File: src/rtl/pipe_word_serializer_pkg.sv
// Shared definitions for the pipe word serializer.
// Header layout (top 32 bits of a message): {method id[15:0], word count[15:0]}.
package pipe_word_serializer_pkg;

  localparam int WORD_BITS = 32;
  localparam int HDR_BITS  = 32;
  localparam int CNT_BITS  = 16;

  // Bit offsets inside the header word
  localparam int ID_MSB    = HDR_BITS - 1;
  localparam int CNT_MSB   = ID_MSB - 16;

  typedef enum logic {
    IDLE,
    SEND
  } ser_state_e;

  typedef struct packed {
    logic [15:0] id;
    logic [15:0] cnt;
  } hdr_t;

  // Zero or oversize counts are clamped to the full message length
  function automatic logic [CNT_BITS-1:0] legal_cnt(input logic [CNT_BITS-1:0] cnt,
                                                    input logic [CNT_BITS-1:0] nwords);
    return ((cnt == '0) || (cnt > nwords)) ? nwords : cnt;
  endfunction

endpackage

File: src/rtl/pipe_word_serializer_fifo.sv
// msg_fifo: DEPTH-entry register FIFO, W bits wide.
// Ports: CLK, nRST (async active-low), push/din write side, pop/dout read side
// (dout shows the head entry), full/empty status from registered occupancy.
// Push while full and pop while empty are ignored.
module msg_fifo #(
  parameter int W     = 144,
  parameter int DEPTH = 2
) (
  input  logic         CLK,
  input  logic         nRST,
  input  logic         push,
  input  logic [W-1:0] din,
  input  logic         pop,
  output logic [W-1:0] dout,
  output logic         full,
  output logic         empty
);

  localparam int AW = $clog2(DEPTH);

  logic [W-1:0]  mem [DEPTH];
  logic [AW-1:0] wptr_q;
  logic [AW-1:0] rptr_q;
  logic [AW:0]   count_q;
  logic          do_push;
  logic          do_pop;

  assign full    = (count_q == (AW+1)'(DEPTH));
  assign empty   = (count_q == '0);
  assign do_push = push && !full;
  assign do_pop  = pop && !empty;
  assign dout    = mem[rptr_q];

  always_ff @(posedge CLK or negedge nRST) begin
    if (!nRST) begin
      wptr_q  <= '0;
      rptr_q  <= '0;
      count_q <= '0;
      for (int unsigned i = 0; i < DEPTH; i++) begin
        mem[i] <= '0;
      end
    end else begin
      if (do_push) begin
        mem[wptr_q] <= din;
        wptr_q      <= wptr_q + 1'b1;
      end
      if (do_pop) begin
        rptr_q <= rptr_q + 1'b1;
      end
      if (do_push && !do_pop) begin
        count_q <= count_q + 1'b1;
      end else if (!do_push && do_pop) begin
        count_q <= count_q - 1'b1;
      end
    end
  end

endmodule

File: src/rtl/pipe_word_serializer.sv
// pipe_word_serializer: buffers whole marshalled messages and emits each as a
// burst of 32-bit words, header word first, MSB-first.
// Ports:
//   CLK, nRST           clock, async active-low reset
//   enq__ENA/enq_v      message offer / message ({id, cnt, args...} from the top)
//   enq__RDY            message FIFO has room
//   out__ENA/out_v      word valid / word to the sink
//   out_last            current word ends the message
//   out__RDY            sink accepts the word
//   len_err             sticky flag: a message carried an illegal word count
//   msg_count           messages fully emitted (wraps)
module pipe_word_serializer
  import pipe_word_serializer_pkg::*;
#(
  parameter int WIDTH = 128,
  parameter int DEPTH = 2
) (
  input  logic              CLK,
  input  logic              nRST,
  input  logic              enq__ENA,
  input  logic [WIDTH-1:0]  enq_v,
  output logic              enq__RDY,
  output logic              out__ENA,
  output logic [31:0]       out_v,
  output logic              out_last,
  input  logic              out__RDY,
  output logic              len_err,
  output logic [15:0]       msg_count
);

  localparam int NWORDS = WIDTH / WORD_BITS;
  localparam logic [CNT_BITS-1:0] NW16 = CNT_BITS'(NWORDS);

  typedef struct packed {
    logic [CNT_BITS-1:0] cnt;
    logic [WIDTH-1:0]    payload;
  } entry_t;

  entry_t              push_entry;
  entry_t              head;
  logic [$bits(entry_t)-1:0] head_raw;
  logic                push;
  logic                pop;
  logic                full;
  logic                empty;
  logic [CNT_BITS-1:0] enq_cnt;
  logic                cnt_bad;

  ser_state_e          state_q, state_d;
  logic [WIDTH-1:0]    sreg_q, sreg_d;
  logic [CNT_BITS-1:0] rem_q, rem_d;
  logic                last_q, last_d;
  logic                ena_q, ena_d;
  logic                len_err_q, len_err_d;
  logic [15:0]         msg_count_q, msg_count_d;
  logic                run_q;

  assign enq_cnt = enq_v[WIDTH-HDR_BITS+CNT_MSB -: CNT_BITS];
  assign cnt_bad = (enq_cnt == '0) || (enq_cnt > NW16);

  // run_q keeps enq__RDY low through reset without a combinational path from nRST
  assign enq__RDY           = run_q && !full;
  assign push               = enq__ENA && enq__RDY;
  assign push_entry.cnt     = legal_cnt(enq_cnt, NW16);
  assign push_entry.payload = enq_v;
  assign head               = entry_t'(head_raw);

  msg_fifo #(
    .W     ($bits(entry_t)),
    .DEPTH (DEPTH)
  ) u_fifo (
    .CLK   (CLK),
    .nRST  (nRST),
    .push  (push),
    .din   (push_entry),
    .pop   (pop),
    .dout  (head_raw),
    .full  (full),
    .empty (empty)
  );

  // The presented word is the top slice of the shift register.
  assign out__ENA  = ena_q;
  assign out_v     = sreg_q[WIDTH-1 -: WORD_BITS];
  assign out_last  = last_q;
  assign len_err   = len_err_q;
  assign msg_count = msg_count_q;

  always_comb begin
    logic load;
    state_d     = state_q;
    sreg_d      = sreg_q;
    rem_d       = rem_q;
    last_d      = last_q;
    ena_d       = ena_q;
    len_err_d   = len_err_q | (push && cnt_bad);
    msg_count_d = msg_count_q;
    pop         = 1'b0;
    load        = 1'b0;

    case (state_q)
      IDLE: begin
        if (!empty) begin
          load = 1'b1;
        end
      end
      SEND: begin
        if (out__RDY) begin
          if (!last_q) begin
            sreg_d = sreg_q << WORD_BITS;
            rem_d  = rem_q - 1'b1;
            last_d = (rem_q == 16'd1);
          end else begin
            msg_count_d = msg_count_q + 16'd1;
            if (!empty) begin
              load = 1'b1;
            end else begin
              ena_d   = 1'b0;
              state_d = IDLE;
            end
          end
        end
      end
      default: state_d = IDLE;
    endcase

    // Shared by the IDLE start and the back-to-back reload after a final word
    if (load) begin
      pop     = 1'b1;
      sreg_d  = head.payload;
      rem_d   = head.cnt - 1'b1;
      last_d  = (head.cnt == 16'd1);
      ena_d   = 1'b1;
      state_d = SEND;
    end
  end

  always_ff @(posedge CLK or negedge nRST) begin
    if (!nRST) begin
      state_q     <= IDLE;
      sreg_q      <= '0;
      rem_q       <= '0;
      last_q      <= 1'b0;
      ena_q       <= 1'b0;
      len_err_q   <= 1'b0;
      msg_count_q <= '0;
      run_q       <= 1'b0;
    end else begin
      state_q     <= state_d;
      sreg_q      <= sreg_d;
      rem_q       <= rem_d;
      last_q      <= last_d;
      ena_q       <= ena_d;
      len_err_q   <= len_err_d;
      msg_count_q <= msg_count_d;
      run_q       <= 1'b1;
    end
  end

endmodule

File: config.mk
export PLATFORM = ihp-sg13g2
export DESIGN_NAME = pipe_word_serializer
export DESIGN_NICKNAME = d
export VERILOG_FILES = /design/src/rtl/pipe_word_serializer_pkg.sv /design/src/rtl/pipe_word_serializer_fifo.sv /design/src/rtl/pipe_word_serializer.sv
export SDC_FILE = /design/constraint.sdc
export NUM_CORES = 1
export LEC_CHECK = 0
export BUFFER_PORTS_ARGS = -buffer_cell sg13g2_buf_2
export CAP_MARGIN = 20
export CORE_MARGIN = 24
export CORE_UTILIZATION = 50
export CTS_CLUSTER_SIZE = 7
export DETAILED_ROUTE_END_ITERATION = 12
export MAX_ROUTING_LAYER = Metal4
export PLACE_DENSITY = 0.75
export SKIP_LAST_GASP = 1
export SLEW_MARGIN = 20
export SYNTH_ARGS = -nofsm -noshare
export SYNTH_HDL_FRONTEND = slang
export SYNTH_SLANG_ARGS = --single-unit
File: constraint.sdc
create_clock -name CLK -period 1.1 [get_ports CLK]
set_input_delay 0.22 -clock CLK [delete_from_list [all_inputs] [get_ports CLK]]
set_output_delay 0.22 -clock CLK [all_outputs]
set_load 0.01 [all_outputs]
==> qor.yml, run 1 <==
status: "finished, violations left"
violations: "max-fanout violations, negative setup slack"
die_h_um: 314
fillers: 2372
total_leakage_power_nw: 1830
antenna_found_initial: 0
portBuffers: 183
vdd_drop_max_mv: 17.9
wl_per_cell_um: 39.5
grt_setup_unrepaired: "true"
gp_congestion: 0.667
path_cells: "nand2_2 > a21o_2 > buf_16 > buf_16 > buf_4 > nor2_1 > a21oi_1 > o21ai_1"
layout.cells.non_filler: 2314
ys_warn_count: 1
cts_tree: "built"
syn_area_per_cell_um2: 20.7
ioPinCount: 184
post-route-period-util_pct: 113
setup_violations: 282
powerDensity_mw_per_mm2: 1170
min_period_ns: 1.25
fp.dieW_um: 314
ys_ff_latch: 431
maxCapViolCount: 0
clock_sinks: 431
setup_slack_ns: -0.148
setup-tns-final_ns: -10.19
start_util_pct: 51.1
hold_viol: 0
synth_cells: 1713
yosysTopAreaCell: "dfrbpq_1"
synthDistinctLibCells: 34
slew_headroom_pct: 89.9
dpl.cell_count: 2103
path_max_fanout: 8
numCtsBuffers: 79
drive_gt1_share_pct: 32.0
nWellTaps: 0
crit_required_ns: 1.35
final_nets: 2442
clock_latency_ns: 0.40
critPathLaunchType: "flip-flop"
criticalPathCategory: "reg2reg"
diodes: 0
syn-num-nets: 1845
grt_start_max_net_pins: 17
seq_area_frac_synth_pct: 59.6
drc_errors: 0
tightest_slew_ns: 0.252
dp_hpwl_um: 58200
clockRootBuffer: "buf_8"
fmax_mhz: 801
drv_fanout: 1
cp_slowest_stage_delay_ns: 0.22
synthesis.area_mm2: 0.0354
dr.pass1.iters: 7
vias_per_cell: 6.91
htreeDepth: 4
rrSetupSlack_ns: -0.15
core_mm2: 0.0694
hp-class: "in2reg"
netlist_top_cells_area: "dfrbpq_1 (60%), mux2_1 (15%), a21oi_1 (5.4%)"
clock_path_buffers: 3
route.vias.total: 16000
fp-row-count: 69
grt_pass1_wl_um: 120000
syn_to_final_growth_pct: 41.4
crit_slowest_cell: "dfrbpq_2"
die_area_mm2: 0.0987
cp_common_cell: "buf_16"
clk_pin_slew_ns: 0.02
detail-route-antenna-nets: 0
grt_use_total_pct: 14.4
drt_wl_total_um: 91500
drt_iter0_drc: 1145
clock_skew_ns: 0.0150
critical_path_arrival_ns: 1.50
grt-ovfl-total: 0
worst_setup_path_end_kind: "flip-flop"
synth_top_cell_area_share_pct: 59.6
grt_pass1_vias: 15700
drv_slew: 0
-- synthesized netlist by cell type, drive strengths merged --
library cell / count
dfrbpq: 431
mux2: 292
a21oi: 209
buf: 153
o21ai: 128
nand2: 123
nor2: 110
nor2b: 102
inv: 38
a22oi: 34
nand3: 15
xnor2: 14
nor3: 9
a21o: 8
xor2: 8
and3: 7
and2: 6
nand2b: 6
nand4: 6
nor4: 6
and4: 3
or4: 2
nand3b: 1
or3: 1
tiehi: 1
-- layer usage --
metal / up-vias / wire, um / GRT usage, %
Metal5: - / 0 / -
Metal4: 0 / 5080 / 0.199
Metal3: 716 / 37800 / 16.5
Metal2: 7823 / 48600 / 25.8
Metal1: 7457 / - / -
-- per-stage QoR --
step / instance area, um^2 / setup slack (ns) / total power, mW / hold WS [ns] / utilization (%)
2_1_floorplan: 35400 / -0.0623 / 36.2 / 0.260 / -
3_3_place_gp: 40000 / -0.132 / 39.6 / 0.273 / 57.7
3_5_place_dp: 40100 / -0.324 / 40.1 / 0.274 / 57.7
4_1_cts: 46800 / -0.0838 / 56.8 / 0.0000898 / 67.5
5_1_grt: 50100 / -0.193 / 60.3 / -0.0155 / 72.2
6_report: 50100 / -0.148 / 58.7 / 0.0231 / 72.2
-- sequential cells by signal, summed over array words and instances, names as in the netlist --
register and flops:
len_err 1, msg_count 16, out__ENA 1, out_last 1
rem_q 16, run_q 1, sreg_q 128, state_q 1
u_fifo.count_q 2, u_fifo.mem 262, u_fifo.rptr_q 1, u_fifo.wptr_q 1
-- final cells by class --
class                      count  area (um^2)  area share, %
sequential                   431        21100           42.2
clock buffer                  85         3700           7.38
timing repair buffer         669        11900           23.8
inverter                      38          207          0.413
tie                            1         7.26         0.0145
multi-input combinational   1090        13200           26.3
-- what timing repair did --
action / CTS / global route
pin swaps: 48 / 74
hold buffers: 39 / 34
setup endpoints to repair: 363 / 404
setup buffers: 28 / 28
resized for setup: 213 / 280
endpoints found under the hold margin: 59 / 50
-- worst max-delay path: cells and delay by family, from the launching register on --
| family | cells | cell delay (ns) |
|---|---|---|
| buffers and inverters | 3 | 0.28 |
| AOI/OAI and AO/OA | 3 | 0.41 |
| and+or+nand+nor | 2 | 0.17 |
| DFF | 1 | 0.22 |
-- layout by cell type (no fill, tap or decap), types with 34 or more instances in the layout --
cell and n:
a21oi_1 166, a21oi_2 43, a22oi_1 34, buf_1 128, buf_16 198, buf_2 249, buf_8 79, dfrbpq_1 426
dlygate4sd3_1 73, inv_1 38, mux2_1 292, nand2_1 50, nand2_2 73, nor2_1 62, nor2_2 48, nor2b_1 101
o21ai_1 128
-- logic make-up after synthesis --
group	count (synthesis)	synth area share [%]
buf+inv	191	5.25
other cells	1	0.0205
xor+xnor	22	0.901
mux	292	15.0
simple gates	397	9.32
flops	431	59.6
compound gates	379	9.96
-- power breakdown --
part / switching (mW) / internal, mW
registers: 2.04 / 28.1
logic: 4.96 / 7.73
clock network: 5.14 / 10.7
-- path summary, 6_finish.rpt --
check                      depth (start not counted)         endpoint  startpoint
min in group asynchronous                          1    u_fifo.mem[6]        nRST
max                                                8       sreg_q[60]    out_last
max reg2reg                                        8       sreg_q[60]    out_last
min reg2reg                                        1          len_err     len_err
min                                                2  u_fifo.mem[231]   enq_v[87]
max in group asynchronous                          5  u_fifo.mem[195]        nRST
No activity file was read; power rests on OpenSTA's default activity.
==> run 2: changes to the inputs <==
Settings changed: CORE_MARGIN 24 to unset.
==> run 2 against run 1 <==
  * The run still ends with max-fanout violations, negative setup slack unresolved
  * Clock skew fell by 0.0078 ns
  * Global-route usage rose by 0.19 points
  * Flip-flop and latch count did not move
  * Sequential power barely moved
  * Hold slack improved by 0.017 ns
  * Routed wire length fell by 2.5%
  * Clock power barely moved
  * Non-clock buffer count rose by 38
  * Count of clock-buffer cells in the layout rose by 2
  * First-iteration DRC count rose by 18%
  * Core utilization fell by 0.73 points
  * Via count rose by 0.73%
==> qor.yml, run 2 (synthesis gave the netlist of run 1 again) <==
gr-usage-metal2_pct: 25.7  # -0.081 points
dpl.cell_count: 2117  # +0.67%
post-route-period-util_pct: 115  # +1.5 points
fmax_mhz: 791  # -1.3%
die_area_mm2: 0.0907  # -8.1%
start_util_pct: 50.4  # -0.73 points
placed_area_mm2: 0.0401  # about the same
reg2reg_depth: 9  # +1
fp-row-count: 70  # +1.4%
route.vias.total: 16100  # +0.73%
cp_top_family: "buffers and inverters"
clock_path_buffers: 3  # unchanged
setup_violations: 388  # +38%
tightest_slew_ns: 0.268  # +0.0157 ns
regArea_mm2: 0.0211  # about the same
grt-busiest-layer: "Metal2"
layout.cells.non_filler: 2354  # +1.7%
hold_end: "u_fifo.mem[78]"
drc_errors: 0  # unchanged
detail-route-antenna-nets: 0  # unchanged
largest_reg_flops: 262  # unchanged
p_total_mw: 58.3  # -0.73%
total_leakage_power_nw: 1870  # +2.3%
hold_viol: 0  # unchanged
vdd_drop_max_mv: 35.5  # +98%
worst_setup_path_end_kind: "flip-flop"
grt-ovfl-total: 0  # unchanged
syn_to_final_growth_pct: 42.0
powerDensity_mw_per_mm2: 1160  # -1.2%
gp_congestion: 0.647  # -2.9%
rr_startpoint: "u_fifo.count_q[1]"
grt_setup_unrepaired: "true"
portBuffers: 183  # unchanged
rrSetupSlack_ns: -0.16  # -0.02 ns
path_cells: "buf_2 > nand2b_1 > and3_2 > nand2b_1 > buf_8 > buf_16 > buf_4 > buf_16 > mux2_1"
vias_per_cell: 6.84  # -0.99%
diodes: 0  # unchanged
slew_headroom_pct: 89.3  # -0.63 points
grt_pass1_vias: 15400  # -1.8%
hold_ws_ns: 0.0401  # +0.0170 ns
final_cell_mix: "dfrbpq_1 (423), mux2_1 (292), buf_2 (255)"
path_max_fanout: 6  # -2
critPathLaunchType: "flip-flop"
metal3_usage_pct: 16.9  # +0.40 points
multiInputGateArea_mm2: 0.0134  # +1.5%
violations: "max-fanout violations, negative setup slack"
hold_path_depth: 2  # unchanged
top_regs: "u_fifo.mem x262, sreg_q x128"
path_buf_inv: 5  # +2
drt_wl_total_um: 89200  # -2.5%
fp.dieW_um: 301  # -4.1%
drive_gt1_share_pct: 33.0  # +1.0 points
grt_start_max_net_pins: 17  # unchanged
ioPinCount: 184  # unchanged
clock_sinks: 431  # unchanged
grt_pass1_wl_um: 113000  # -6.0%
min_from: "enq_v[78]"
r2r_end: "u_fifo.mem[260]"
critical_path_arrival_ns: 1.54  # +0.04 ns
clockRootBuffer: "buf_8"
core_mm2: 0.0704  # +1.4%
top_register: "u_fifo.mem"
status: "finished, violations left"
grt_use_total_pct: 14.6  # +0.19 points
cts_tree: "built"
wl_per_cell_um: 37.9  # -4.2%
fin_area_mm2: 0.0503  # +0.43%
maxCapViolCount: 0  # unchanged
fillers: 2462  # +3.8%
min_period_ns: 1.26  # +0.0164 ns
criticalPathCategory: "reg2reg"
setup_slack_ns: -0.165  # -0.0164 ns
drv_fanout: 1  # unchanged
drv_slew: 0  # unchanged
die_h_um: 301  # -4.1%
use_metal4_pct: 0.412  # +0.21 points
dp_hpwl_um: 56000  # -3.8%
htreeDepth: 4  # unchanged
drt_iter0_drc: 1351  # +18%
dr.pass1.iters: 5  # -2
layout_commonest_cell: "dfrbpq_1"
utilization_pct: 71.5  # -0.73 points
cp_slowest_stage_delay_ns: 0.19  # -0.03 ns
crit_slowest_cell: "dfrbpq_2"
clock_latency_ns: 0.40  # about the same
clock_skew_ns: 0.00721  # -0.00775 ns
hp-class: "in2reg"
numCtsBuffers: 79  # unchanged
crit_required_ns: 1.38  # +0.03 ns
final_nets: 2480  # +1.6%
nWellTaps: 0  # unchanged
antenna_found_initial: 0  # unchanged
clk_pin_slew_ns: 0.02  # about the same
## run 2: stage by stage
stage / TNS, ns / worst slack, ns
after floorplan: -0.0855 / -0.0623
after global placement: -23.93 / -0.212
after detailed placement: -33.47 / -0.231
after CTS: -14.21 / -0.0987
after global routing: -51.45 / -0.206
final: -31.15 / -0.165
## run 2: area by class of cell
type / count / area share [%]
tie: 1 / 0.0144
inverter: 38 / 0.411
sequential: 431 / 42.0
clock buffer: 87 / 7.38
multi-input combinational: 1090 / 26.5
timing repair buffer: 707 / 23.7
## run 2: report_power, final
group          total [mW]  switching [mW]  internal, mW
Sequential           30.2            2.02          28.1
Combinational        12.2            4.92          7.28
Clock                15.9            5.18          10.7
## run 2: worst max path at each step
stage,startpoint,to,slack (ns),depth (start not counted)
after floorplan,state_q,msg_count[15],-0.06,8
after global placement,out__RDY,sreg_q[60],-0.21,9
after detailed placement,out__RDY,sreg_q[60],-0.23,9
after CTS,u_fifo.count_q[1],enq__RDY,-0.1,5
after global routing,u_fifo.count_q[1],u_fifo.mem[239],-0.21,8
final,u_fifo.count_q[1],u_fifo.mem[260],-0.16,9
## run 2: metal layers
layer / vias to the layer above / wire, um
Metal3: 714 / 35800
Metal1: 7537 / -
Metal4: 0 / 5010
Metal2: 7861 / 48400
Metal5: - / 0
## run 2: what timing repair did
action | in CTS | in global routing
endpoints found under the setup margin | 389 | 422
resized for setup | 124 | 407
setup buffers | 16 | 62
pin swaps | 16 | 168
endpoints found under the hold margin | 78 | 53
hold buffers | 50 | 33
==> run 3: changes to the inputs <==
Settings changed: CTS_BUF_LIST set to sg13g2_buf_8.
==> run 3 against run 2 <==
  * The flow still finishes with violations (max-fanout violations, negative setup slack)
  * Cell count shrank 3.8%
  * Via count down 8.5%
  * Sequential power barely moved
  * Flip-flop and latch count did not move
  * Register-to-register slack worse by 0.06 ns
  * Setup slack got worse by 0.059 ns
  * Critical path type unchanged
  * Die area stayed put
  * Count of clock-buffer cells in the layout decreased by 5
  * Power down 12%
  * Fmax shrank 4.4%
  * Routed wire length fell by 12%
  * Clock skew grew 0.0029 ns
==> qor.yml, run 3 (synthesis gave the netlist of run 1 again) <==
critical_path_arrival_ns: 1.50  # -0.04 ns
fmax_mhz: 756  # -4.4%
die_h_um: 301  # unchanged
pre_cts_slack_ns: -0.231  # unchanged
crit_required_ns: 1.27  # -0.11 ns
grt_pass1_vias: 14900  # -3.3%
clock_latency_ns: 0.34  # -0.06 ns
min_from: "enq_v[126]"
nWellTaps: 0  # unchanged
grt_start_max_net_pins: 17  # unchanged
clockRootBuffer: "buf_8"
cts_tree: "built"
syn_to_final_growth_pct: 31.0
tightest_slew_ns: 0.248  # -0.0197 ns
maxCapViolCount: 0  # unchanged
violations: "max-fanout violations, negative setup slack"
drive_gt1_share_pct: 30.5  # -2.5 points
hp-class: "in2reg"
numCtsBuffers: 79  # unchanged
dpl.cell_count: 2117  # unchanged
detail-route-antenna-nets: 0  # unchanged
vdd_drop_max_mv: 20.1  # -43%
grt-ovfl-total: 0  # unchanged
power_frac_seq_pct: 58.4  # +6.7 points
dr.pass1.iters: 4  # -1
layout.cells.non_filler: 2264  # -3.8%
power.switching_mw: 10.6  # -13%
drv_fanout: 1  # unchanged
grt_setup_unrepaired: "true"
drc_errors: 0  # unchanged
cp_slowest_stage_delay_ns: 0.22  # +0.03 ns
die_area_mm2: 0.0907  # unchanged
slew_headroom_pct: 90.1  # +0.79 points
top_register: "u_fifo.mem"
total_leakage_power_nw: 1990  # +6.2%
grt_pass1_wl_um: 108000  # -4.5%
drv_slew: 0  # unchanged
clock_sinks: 431  # unchanged
setup_violations: 260  # -33%
route.vias.total: 14700  # -8.5%
top_regs: "u_fifo.mem x262, sreg_q x128"
gp_congestion: 0.647  # unchanged
hold_viol: 0  # unchanged
clkPwrFrac_pct: 18.8  # -8.5 points
criticalPathCategory: "reg2reg"
fp-row-count: 70  # unchanged
portBuffers: 183  # unchanged
grt_use_total_pct: 13.9  # -0.64 points
drt_wl_total_um: 78900  # -12%
dp_hpwl_um: 56000  # unchanged
min_period_ns: 1.32  # +0.0586 ns
status: "finished, violations left"
clock_path_buffers: 3  # unchanged
critical_path.startpoint: "out_last"
core_mm2: 0.0704  # unchanged
setup_slack_ns: -0.223  # -0.0586 ns
powerDensity_mw_per_mm2: 1100  # -4.6%
largest_reg_flops: 262  # unchanged
fp.dieW_um: 301  # unchanged
start_util_pct: 50.4  # unchanged
diodes: 0  # unchanged
htreeDepth: 4  # unchanged
wl_per_cell_um: 34.8  # -8.1%
layout_commonest_cell: "dfrbpq_1"
worst_setup_path_end_kind: "flip-flop"
rr_startpoint: "out_last"
drt_iter0_drc: 884  # -35%
final_nets: 2390  # -3.6%
clock_skew_ns: 0.0101  # +0.00288 ns
path_cells: "nand2_2 > a21o_2 > buf_8 > buf_8 > buf_16 > buf_8 > nor2_2 > a21oi_2 > o21ai_1"
post-route-period-util_pct: 120  # +5.3 points
final_cell_mix: "dfrbpq_1 (425), mux2_1 (292), buf_2 (248)"
antenna_found_initial: 0  # unchanged
vias_per_cell: 6.51  # -4.9%
crit_slowest_cell: "a21o_2"
clk_pin_slew_ns: 0.03  # about the same
critPathLaunchType: "flip-flop"
pwr-share-comb_pct: 22.8  # +1.9 points
p_total_mw: 51.3  # -12%
path_max_fanout: 6  # unchanged
ctsHoldBuffers: 0  # -100%
ioPinCount: 184  # unchanged
p_int_mw: 40.7  # -12%
utilization_pct: 66.0  # -5.5 points
swShare_pct: 20.6  # -0.23 points
cp_common_cell: "buf_8"
run 3: power by group through the flow:
stage / registers [mW] / clock network (mW) / logic (mW)
6_report: 30.0 / 9.63 / 11.7
5_1_grt: 30.3 / 10.2 / 12.5
4_1_cts: 29.9 / 9.56 / 10.4
3_5_place_dp: 30.0 / 0 / 9.99
3_3_place_gp: 29.8 / 0 / 9.73
2_1_floorplan: 29.4 / 0 / 6.79
run 3: area by class of cell:
| type | instances | area (um^2) |
|---|---|---|
| clock buffers | 82 | 1930 |
| clock inverters | 5 | 27.2 |
| fillers | 2861 | 23900 |
| inverters | 38 | 207 |
| multi-input cells | 1090 | 13100 |
| flip-flops and latches | 431 | 21100 |
| tie cells | 1 | 7.26 |
| repair buffers | 617 | 10000 |
run 3: path summary, 6_finish.rpt:
path | cells past startpoint | endpoint | slack [ns]
worst min register to register | 1 | msg_count[15] | 0.28
worst min-delay path | 2 | u_fifo.mem[270] | 0.08
min in group asynchronous | 2 | sreg_q[96] | 0.27
worst max register to register | 9 | sreg_q[39] | -0.22
worst max-delay path | 9 | sreg_q[39] | -0.22
max in group asynchronous | 5 | u_fifo.mem[228] | 0.31
run 3: per-layer routing:
| layer | track usage (%) | up-vias | routed length, um |
|---|---|---|---|
| Metal5 | - | - | 0 |
| Metal4 | 0.131 | 0 | 3030 |
| Metal3 | 16.6 | 407 | 33800 |
| Metal2 | 24.3 | 6972 | 42100 |
| Metal1 | - | 7364 | - |
run 3: worst max-delay path, delay by kind of cell (launching register included):
kind	cells	cell delay [ns]
flip-flops	1	0.20
buffers and inverters	4	0.35
AND/OR/NAND/NOR	2	0.13
AO/OA/AOI/OAI	3	0.46
run 3: stage by stage:
stage / instance area [um^2] / TNS [ns] / hold WS, ns
floorplan: 35400 / -0.0855 / 0.260
global placement: 40100 / -23.93 / 0.270
detailed placement: 40100 / -33.47 / 0.278
CTS: 42600 / -9.52 / 0.0447
global route: 46400 / -33.16 / 0.0227
finish: 46400 / -8.03 / 0.0784
run 3: what timing repair did:
item,in CTS,in global routing
setup buffers,10,53
endpoints found under the hold margin,0,0
resized for setup,69,348
setup endpoints to repair,392,406
pin swaps,3,141
